<file path="config.mk">
export PLATFORM = ihp-sg13g2
export DESIGN_NAME = id_stage_flat
export DESIGN_NICKNAME = d
export VERILOG_FILES = /design/src/rtl/id_stage_if.sv /design/src/rtl/id_stage.sv /design/src/flat_wrapper.sv
export SDC_FILE = /design/constraint.sdc
export NUM_CORES = 2
export LEC_CHECK = 0
export BUFFER_PORTS_ARGS = -buffer_cell sg13g2_buf_4
export CAP_MARGIN = 10
export CORE_MARGIN = 20
export CORE_UTILIZATION = 50
export CTS_CLUSTER_SIZE = 7
export DETAILED_ROUTE_END_ITERATION = 12
export GPL_TIMING_DRIVEN = 0
export PLACE_DENSITY = 0.81
export RECOVER_POWER = 50
export SETUP_SLACK_MARGIN = 0.4
export SYNTH_ARGS = -nofsm -noshare
export SYNTH_HDL_FRONTEND = slang
export SYNTH_SLANG_ARGS = --single-unit
</file>
<file path="constraint.sdc">
create_clock -name clock -period 29.1 [get_ports clock]
set_clock_uncertainty 0.1 [all_clocks]
set_input_delay 5.82 -clock clock [delete_from_list [all_inputs] [get_ports clock]]
set_output_delay 5.82 -clock clock [all_outputs]
set_load 0.05 [all_outputs]
</file>
<file path="src/rtl/id_stage_if.sv">
// Writeback bus into the decode stage: the register-file write port driven by WB.
// RegWrite_WB qualifies RD_WB/Result_WB in the same cycle; there is no backpressure (always accepted).
interface id_stage_if;
  logic        RegWrite_WB;
  logic [4:0]  RD_WB;
  logic [31:0] Result_WB;

  modport master (output RegWrite_WB, output RD_WB, output Result_WB);
  modport slave  (input  RegWrite_WB, input  RD_WB, input  Result_WB);
endinterface

</file>
<file path="src/rtl/id_stage.sv">
// RV32I decode stage: register file with WB bypass, control decode, immediates, load-use stall.
// Optional macro ID_PERF_CNT_EN adds stall_cnt/flush_cnt performance counters.
module id_stage #(
  parameter bit ZERO_ON_RESET = 1'b1
) (
  input  logic        clock,
  input  logic        reset,
  id_stage_if.slave   wb,
  input  logic [31:0] instr_ID,
  input  logic [31:0] PC_in,
  input  logic        MemToReg_EX,
  input  logic [4:0]  RD_EX,
  input  logic        flush_ID,
  output logic [31:0] PC_ID,
  output logic [31:0] RD1_ID,
  output logic [31:0] RD2_ID,
  output logic [31:0] ImmExt_ID,
  output logic [4:0]  RS1_ID,
  output logic [4:0]  RS2_ID,
  output logic [4:0]  RD_ID,
  output logic [2:0]  funct3_ID,
  output logic        funct7b5_ID,
  output logic        ALUSrc_ID,
  output logic [1:0]  ALUOp_ID,
  output logic        Branch_ID,
  output logic        RegWrite_ID,
  output logic        MemToReg_ID,
  output logic        MemWrite_ID,
  output logic        illegal_ID,
  output logic        stall_ID,
  output logic        enable_PC,
`ifdef ID_PERF_CNT_EN
  output logic [31:0] stall_cnt,
  output logic [31:0] flush_cnt,
`endif
  output logic        enable_IF_ID
);

  typedef enum logic [6:0] {
    OP_R     = 7'b0110011,
    OP_IALU  = 7'b0010011,
    OP_LOAD  = 7'b0000011,
    OP_STORE = 7'b0100011,
    OP_BR    = 7'b1100011
  } opcode_e;

  logic [31:0] regs_q [32];
  logic        wr_en;
  logic [4:0]  rs1, rs2;

  assign rs1   = instr_ID[19:15];
  assign rs2   = instr_ID[24:20];
  assign wr_en = wb.RegWrite_WB && (wb.RD_WB != 5'd0);

  generate
    if (ZERO_ON_RESET) begin : g_rf_rst
      always_ff @(posedge clock or posedge reset) begin
        if (reset) begin
          for (int i = 0; i < 32; i++) regs_q[i] <= '0;
        end else if (wr_en) begin
          regs_q[wb.RD_WB] <= wb.Result_WB;
        end
      end
    end else begin : g_rf_norst
      always_ff @(posedge clock) begin
        if (wr_en) regs_q[wb.RD_WB] <= wb.Result_WB;
      end
    end
  endgenerate

  // Write-before-read: a same-cycle WB write to the read address is returned directly.
  always_comb begin
    RD1_ID = '0;
    RD2_ID = '0;
    if (rs1 != 5'd0) RD1_ID = (wr_en && wb.RD_WB == rs1) ? wb.Result_WB : regs_q[rs1];
    if (rs2 != 5'd0) RD2_ID = (wr_en && wb.RD_WB == rs2) ? wb.Result_WB : regs_q[rs2];
  end

  logic       dec_alusrc, dec_branch, dec_regwrite, dec_memtoreg, dec_memwrite, dec_illegal;
  logic [1:0] dec_aluop;
  logic       uses_rs1, uses_rs2;
  logic       bubble;

  always_comb begin
    dec_alusrc   = 1'b0;
    dec_aluop    = 2'b00;
    dec_branch   = 1'b0;
    dec_regwrite = 1'b0;
    dec_memtoreg = 1'b0;
    dec_memwrite = 1'b0;
    dec_illegal  = 1'b0;
    uses_rs1     = 1'b0;
    uses_rs2     = 1'b0;
    ImmExt_ID    = '0;
    case (instr_ID[6:0])
      OP_R: begin
        dec_aluop = 2'b10; dec_regwrite = 1'b1;
        uses_rs1 = 1'b1; uses_rs2 = 1'b1;
      end
      OP_IALU: begin
        dec_alusrc = 1'b1; dec_aluop = 2'b10; dec_regwrite = 1'b1;
        uses_rs1 = 1'b1;
        ImmExt_ID = {{20{instr_ID[31]}}, instr_ID[31:20]};
      end
      OP_LOAD: begin
        dec_alusrc = 1'b1; dec_regwrite = 1'b1; dec_memtoreg = 1'b1;
        uses_rs1 = 1'b1;
        ImmExt_ID = {{20{instr_ID[31]}}, instr_ID[31:20]};
      end
      OP_STORE: begin
        dec_alusrc = 1'b1; dec_memwrite = 1'b1;
        uses_rs1 = 1'b1; uses_rs2 = 1'b1;
        ImmExt_ID = {{20{instr_ID[31]}}, instr_ID[31:25], instr_ID[11:7]};
      end
      OP_BR: begin
        dec_aluop = 2'b01; dec_branch = 1'b1;
        uses_rs1 = 1'b1; uses_rs2 = 1'b1;
        ImmExt_ID = {{20{instr_ID[31]}}, instr_ID[7], instr_ID[30:25], instr_ID[11:8], 1'b0};
      end
      default: dec_illegal = 1'b1;
    endcase
  end

  // A squashed instruction never stalls; either condition turns the slot into a bubble.
  assign stall_ID = MemToReg_EX && (RD_EX != 5'd0) &&
                    ((uses_rs1 && RD_EX == rs1) || (uses_rs2 && RD_EX == rs2)) && !flush_ID;
  assign bubble   = stall_ID || flush_ID;

  assign ALUSrc_ID    = dec_alusrc   & ~bubble;
  assign ALUOp_ID     = dec_aluop    & {2{~bubble}};
  assign Branch_ID    = dec_branch   & ~bubble;
  assign RegWrite_ID  = dec_regwrite & ~bubble;
  assign MemToReg_ID  = dec_memtoreg & ~bubble;
  assign MemWrite_ID  = dec_memwrite & ~bubble;
  assign illegal_ID   = dec_illegal  & ~bubble;

  assign enable_PC    = ~stall_ID;
  assign enable_IF_ID = ~stall_ID;

  assign PC_ID       = PC_in;
  assign RS1_ID      = rs1;
  assign RS2_ID      = rs2;
  assign RD_ID       = instr_ID[11:7];
  assign funct3_ID   = instr_ID[14:12];
  assign funct7b5_ID = instr_ID[30];

`ifdef ID_PERF_CNT_EN
  logic [31:0] stall_cnt_q, stall_cnt_d;
  logic [31:0] flush_cnt_q, flush_cnt_d;

  assign stall_cnt_d = stall_cnt_q + {31'd0, stall_ID};
  assign flush_cnt_d = flush_cnt_q + {31'd0, flush_ID};

  always_ff @(posedge clock or posedge reset) begin
    if (reset) begin
      stall_cnt_q <= '0;
      flush_cnt_q <= '0;
    end else begin
      stall_cnt_q <= stall_cnt_d;
      flush_cnt_q <= flush_cnt_d;
    end
  end

  assign stall_cnt = stall_cnt_q;
  assign flush_cnt = flush_cnt_q;
`endif

endmodule

</file>
<file path="src/flat_wrapper.sv">
// flat-port wrapper written by rule: the top's interface ports become plain ports
module id_stage_flat 
#(
  parameter bit ZERO_ON_RESET = 1'b1
)
  (clock, reset, instr_ID, PC_in, MemToReg_EX, RD_EX, flush_ID, PC_ID, RD1_ID, RD2_ID, ImmExt_ID, RS1_ID, RS2_ID, RD_ID, funct3_ID, funct7b5_ID, ALUSrc_ID, ALUOp_ID, Branch_ID, RegWrite_ID, MemToReg_ID, MemWrite_ID, illegal_ID, stall_ID, enable_PC, enable_IF_ID, wb_RegWrite_WB, wb_RD_WB, wb_Result_WB);
  id_stage_if wb_i ();
  input  logic clock;
  input  logic reset;
  input  logic [31:0] instr_ID;
  input  logic [31:0] PC_in;
  input  logic MemToReg_EX;
  input  logic [4:0] RD_EX;
  input  logic flush_ID;
  output logic [31:0] PC_ID;
  output logic [31:0] RD1_ID;
  output logic [31:0] RD2_ID;
  output logic [31:0] ImmExt_ID;
  output logic [4:0] RS1_ID;
  output logic [4:0] RS2_ID;
  output logic [4:0] RD_ID;
  output logic [2:0] funct3_ID;
  output logic funct7b5_ID;
  output logic ALUSrc_ID;
  output logic [1:0] ALUOp_ID;
  output logic Branch_ID;
  output logic RegWrite_ID;
  output logic MemToReg_ID;
  output logic MemWrite_ID;
  output logic illegal_ID;
  output logic stall_ID;
  output logic enable_PC;
  output logic enable_IF_ID;
  input wire logic [$bits(wb_i.RegWrite_WB)-1:0] wb_RegWrite_WB;
  input wire logic [$bits(wb_i.RD_WB)-1:0] wb_RD_WB;
  input wire logic [$bits(wb_i.Result_WB)-1:0] wb_Result_WB;
  assign wb_i.RegWrite_WB = wb_RegWrite_WB;
  assign wb_i.RD_WB = wb_RD_WB;
  assign wb_i.Result_WB = wb_Result_WB;
  id_stage #(.ZERO_ON_RESET(ZERO_ON_RESET)) u_core (.clock(clock), .reset(reset), .wb(wb_i), .instr_ID(instr_ID), .PC_in(PC_in), .MemToReg_EX(MemToReg_EX), .RD_EX(RD_EX), .flush_ID(flush_ID), .PC_ID(PC_ID), .RD1_ID(RD1_ID), .RD2_ID(RD2_ID), .ImmExt_ID(ImmExt_ID), .RS1_ID(RS1_ID), .RS2_ID(RS2_ID), .RD_ID(RD_ID), .funct3_ID(funct3_ID), .funct7b5_ID(funct7b5_ID), .ALUSrc_ID(ALUSrc_ID), .ALUOp_ID(ALUOp_ID), .Branch_ID(Branch_ID), .RegWrite_ID(RegWrite_ID), .MemToReg_ID(MemToReg_ID), .MemWrite_ID(MemWrite_ID), .illegal_ID(illegal_ID), .stall_ID(stall_ID), .enable_PC(enable_PC), .enable_IF_ID(enable_IF_ID));
endmodule
</file>
* Word-level counts from Yosys, hierarchy flattened *
Index checks and enable logic that the tools add are counted.

word-level totals
  register bits = 1024
  bits in latches = 0
  RAM bits = 0
  ROM bits = 0
  bits of input ports = 111
  output and inout bits = 158
  word-level logic and storage cells = 102
  memories = 0

cells by class
  add/sub/neg operators = 0
  multiply operators = 0
  divide/modulo/power cells = 0
  order comparisons = 4
  equal/unequal tests = 9
  shifts and indexed selects = 0
  mux-type cells = 23
  bitwise logic cells = 12
  reduce and logical (&&, ||, !) cells = 22

operator list
  operator                                                     number
  bitwise mux 1024 bit                                         1
  binary-select mux 32 bit (select 5 bit)                      2
  2-to-1 mux 32 bit                                            9
  demux 32 bit (select 5 bit)                                  1
  case mux 32 bit (3 select lines)                             1
  equality test 5 bit                                          4
  nonzero test 5 bit                                           4
  greater-or-equal comparator 6 bit (second input constant)    3
  NOT 5 -> 6 bit                                               3
  equality test 7 x 6 -> 1 bit (second input constant)         2
  logical AND 1 bit                                            9
  OR reduction 3 bit                                           3
  2-to-1 mux 1 bit                                             8
  equality test 7 x 2 -> 1 bit (second input constant)         1
  equality test 7 x 5 -> 1 bit (second input constant)         1
  equality test 7 bit (second input constant)                  1
  bitwise AND 1 bit                                            6
  less-than comparator 6 x 1 -> 1 bit (second input constant)  1
  OR reduction 5 bit                                           1
  case mux 2 bit (2 select lines)                              1
  OR reduction 2 bit                                           2
  bitwise AND 2 bit                                            1
  logical OR 1 bit                                             2
  NOT 1 bit                                                    2
  logical NOT 1 bit                                            1

* Longest topological paths before layout *
  depth in word-level cells = 10
  gate-level depth with buffers = 11
  gate-level depth less buffers = 6

* Worst setup path after synthesis *
OpenSTA, ideal clock, no wires.

  path kind = input port to output port
  start = input port instr_ID[0]
  end = output port ImmExt_ID[13]
  data arrival time = 7.382 ns
  required time = 23.180 ns
  setup slack = 15.798 ns
  stages on the path = 8
  buffers on the path = 3
  cell sequence = nand2_1 or4_1 buf_1 nor2_1 nor2_1 buf_1 nor2b_1 buf_1

on the way
  longest elaborated chain between the ends = 3
  elaborated cells between the ends (all ways) = 6
  those cells by class = eq/ne (4); mux (1); reduce/logical (1)

RTL lines
  what                                                                          line                RTL
  start: declaration                                                            flat_wrapper.sv:10  input logic [31:0] instr_ID;
  equality test 7 x 5 -> 1 bit or equality test 7 x 2 -> 1 bit (tied branches)  id_stage.sv:95      case (instr_ID[6:0])
  OR reduction 2 bit (no line)                                                  -
  case mux 32 bit (3 select lines) *                                            id_stage.sv:95
  end: declaration                                                              flat_wrapper.sv:18  output logic [31:0] ImmExt_ID;

Every way passes the cells marked *; elsewhere a longest branch is shown, timed or not.

* Final worst setup path *
  start = input port instr_ID[16]
  end = output port RD1_ID[14]

on the way
  longest elaborated chain between the ends = 6
  elaborated cells between the ends (all ways) = 9
  those cells by class = eq/ne (1); mux (5); bitwise (1); reduce/logical (2)

RTL lines
  what                                                   line                RTL
  NOT 5 -> 6 bit (not written as such)                   id_stage.sv:75      if (rs1 != 5'd0) RD1_ID = (wr_en && wb.RD_WB == rs1) ? wb.Result_WB : regs_q[rs1];
  binary-select mux 32 bit (select 5 bit)                id_stage.sv:75
  2-to-1 mux 32 bit (not written as such) (2 in series)  id_stage.sv:75
  2-to-1 mux 32 bit                                      id_stage.sv:75
  2-to-1 mux 32 bit *                                    id_stage.sv:75
  end: declaration                                       flat_wrapper.sv:16  output logic [31:0] RD1_ID;

Every way passes the cells marked *; elsewhere a longest branch is shown, timed or not. The select of a mux whose other input is x is not followed.

==> run_results.csv <==
group,metric,value,unit
detailed_routing,drtIter0Drc,6725,
finish,largest_register_ffs,992,
finish,seq_area,0.0486,mm^2
power_and_ir_drop,leakage,6260,nW
sta,fin_ws,13.23,ns
power_and_ir_drop,irDropWorstVdd,691,uV
critical_path,worst-setup-path-type,"in2out",
power_and_ir_drop,combinationalPowerShare,14.5,%
synthesis,synth_compound_area_share,4.62,%
synthesis,synth_comb_area_leader,"multiplexers",
critical_path,start_kind,"primary input",
place,gp_congestion,0.651,
sta,worst_pin_slew,0.791,ns
finish,multi_input_area,0.0462,mm^2
synthesis,netlist_area,0.101,mm^2
detailed_routing,wl_metal2,130000,um
clock_network,clock_sinks,992,
synthesis,synth_area_leaders,"dfrbpq_1, mux2_1, mux4_1",
sta,drv_slew,0,
place,hpwl,272000,um
clock_network,hold_buffers,0,
power_and_ir_drop,clock_power_share,33.5,%
die,dieArea,0.239,mm^2
power_and_ir_drop,swShare,20.8,%
detailed_routing,wl,347000,um
finish,num-fill-cells,9247,
flow_run,drv_cap,0,
synthesis,synth_top_area_share,48.2,%
sta,period_share,54.5,%
critical_path,crit_fanout,8,
die,die_width,489,um
clock_network,cts_max_level,5,
place,io_buffers,184,
clock_network,cts.clk_slew.worst_paths,0.02,ns
synthesis,syn_inst,4172,
die,core_area,0.200,mm^2
finish,area_growth,15.6,%
detailed_routing,drtPass1Iterations,5,
power_and_ir_drop,power_switching,0.936,mW
hold_path,min_path_type,"reg2reg",
sta,rsz0062_at_grt,"false",
finish,largest_register,"u_core.regs_q",
detailed_routing,detail-route-antenna-nets,0,
critical_path,cp_data_required_time,23.18,ns
clock_network,postCtsSetupRepairBufs,0,
clock_network,clk_path_buf_depth,4,
synthesis,synth_top_cell_by_area,"dfrbpq_1",
die,die_h,489,um
clock_network,tritoncts,"done",
critical_path,cp-end-kind,"output port",
detailed_routing,wl_metal3,154000,um
detailed_routing,drc,0,
synthesis,yosys.area_share.simple,4.99,%
detailed_routing,vias,46600,
clock_network,cts_root_buffer,"buf_16",
sta,fmax,0.0630,GHz
power_and_ir_drop,p_int,3.56,mW
detailed_routing,dr_wl_metal4,48900,um
sta,drv_fanout,1,
sta,setup_violations,0,
synthesis,synthFlopType,"dfrbpq_1",
sta,fin_crit,15.87,ns
synthesis,synth_xor_area_share,0.288,%
critical_path,arrival,9.95,ns
clock_network,numCtsBuffers,191,
finish,nets,5237,
power_and_ir_drop,seqPwrFrac,52.0,%
detailed_routing,via_per_inst,9.06,
synthesis,synth.mux.area_fraction,35.9,%
synthesis,yosysWarnings,1,
finish,drive_above_1_share,11.8,%
synthesis,synth-seq-cells,992,
finish,reg.largest.list,"u_core.regs_q (992)",
sta,hold_viol_final,0,
power_and_ir_drop,power,4.50,mW
clock_network,clk_latency,0.41,ns
global_route,antenna_found_initial,6,
clock_network,cts_resized,0,
run_status,status,"finished, violations left",
synthesis,yosysUniqueCellTypes,32,
run_status,violations,"max-fanout violations",
place,post-place-ws,13.55,ns
die,num_rows,118,
global_route,grt_pass1_wl,457000,um
global_route,grt_pass1_vias,43500,
global_route,grt_usage,18.1,%
die,start_util,50.4,%
die,n_tap_cell,0,
detailed_routing,wire_per_inst,67.5,um
die,ios,269,
global_route,gr-total-overflow,0,
global_route,grt_max_degree,17,
sta,slew_headroom,68.5,%
power_and_ir_drop,p_per_area,38.6,mW/mm^2
synthesis,ys_seq_area_share,48.2,%
synthesis,synth_area_per_cell,24.2,um^2
synthesis,syn-num-nets,4283,
-- power groups by stage --
stage | clock, mW | combinational [mW] | sequential [mW]
finish | 1.51 | 0.653 | 2.34
global route | 1.53 | 0.670 | 2.35
CTS | 1.48 | 0.633 | 2.33
floorplan | 0 | 0.444 | 2.41
global placement | 0 | 0.584 | 2.50
detailed placement | 0 | 0.626 | 2.34
-- cell type report --
class	instances	area share [%]
Sequential cell	992	41.7
Antenna cell	3	0.0140
Timing Repair Buffer	761	5.88
Multi-Input combinational cell	2558	39.7
Buffer	592	4.62
Inverter	30	0.140
Clock inverter	1	0.00623
Clock buffer	205	7.98
-- metrics by stage --
stage               TNS (ns)  area [um^2]  hold slack (ns)  util, %  instances
floorplan                  0       101000            0.170        -       4172
global placement      -23.31       104000            0.184     51.7       4356
detailed placement         0       108000            0.193     53.8       4933
CTS                        0       117000            0.199     58.4       5139
global route               0       117000            0.223     58.2       5140
finish                     0       117000            0.208     58.2       5142
-- kinds of logic after synthesis --
| group | count (synthesis) |
|---|---|
| AO/OA/AOI/OAI | 419 |
| AND/OR/NAND/NOR | 561 |
| buffers and inverters | 622 |
| XOR/XNOR | 20 |
| multiplexers | 1558 |
| flip-flops | 992 |
-- critical path, cell delays in order --
cell	delay, ns
buf_4	0.16
buf_8	0.12
buf_1	0.40
buf_4	0.26
buf_1	0.43
buf_4	0.27
buf_1	0.50
buf_2	0.30
buf_1	0.50
mux2_1	0.28
a221oi_1	0.32
o21ai_1	0.36
buf_4	0.19
-- path summary, 6_finish.rpt --
path | startpoint | to | slack (ns) | cells after the start
max | instr_ID[16] | RD1_ID[14] | 13.23 | 13
min | u_core.regs_q[811]$_DFFE_PP0P_ | u_core.regs_q[811]$_DFFE_PP0P_ | 0.21 | 2
max reg2reg | u_core.regs_q[986]$_DFFE_PP0P_ | u_core.regs_q[986]$_DFFE_PP0P_ | 28.49 | 1
min reg2reg | u_core.regs_q[811]$_DFFE_PP0P_ | u_core.regs_q[811]$_DFFE_PP0P_ | 0.21 | 2
max in group asynchronous | reset | u_core.regs_q[605]$_DFFE_PP0P_ | 21.48 | 8
min in group asynchronous | reset | u_core.regs_q[455]$_DFFE_PP0P_ | 6.43 | 5
-- cells in the final DEF (no fill, tap or decap), types with 79 or more instances in the layout --
cell	Yosys	routed
a221oi_1	122	122
a22oi_1	79	79
buf_1	264	965
buf_16	1	206
buf_2	194	114
buf_4	111	251
dfrbpq_1	992	992
mux2_1	1159	1159
mux4_1	399	399
nand2_1	111	111
nand2b_1	99	99
nor2b_1	93	93
o21ai_1	164	164
-- cells in the mapped netlist, types with 15 or more instances --
cell         n
dfrbpq_1   992
a221oi_1   122
nand2_1    111
nor3_1      73
nand2b_1    99
a22oi_1     79
mux4_1     399
buf_8       22
nor2b_1     93
nand4_1     20
mux2_1    1159
buf_2      194
a21oi_1     39
nand3_1     20
o21ai_1    164
buf_4      111
and2_1      19
buf_1      264
a21o_1      15
or2_1       17
inv_1       30
nor2_1      70
-- metal layers --
layer / GRT usage (%) / part of all wire, %
Metal5: 2.12 / 4.1
Metal4: 4.93 / 14
Metal3: 29.3 / 44
Metal2: 37.0 / 37
No activity file was read; power rests on OpenSTA's default activity.
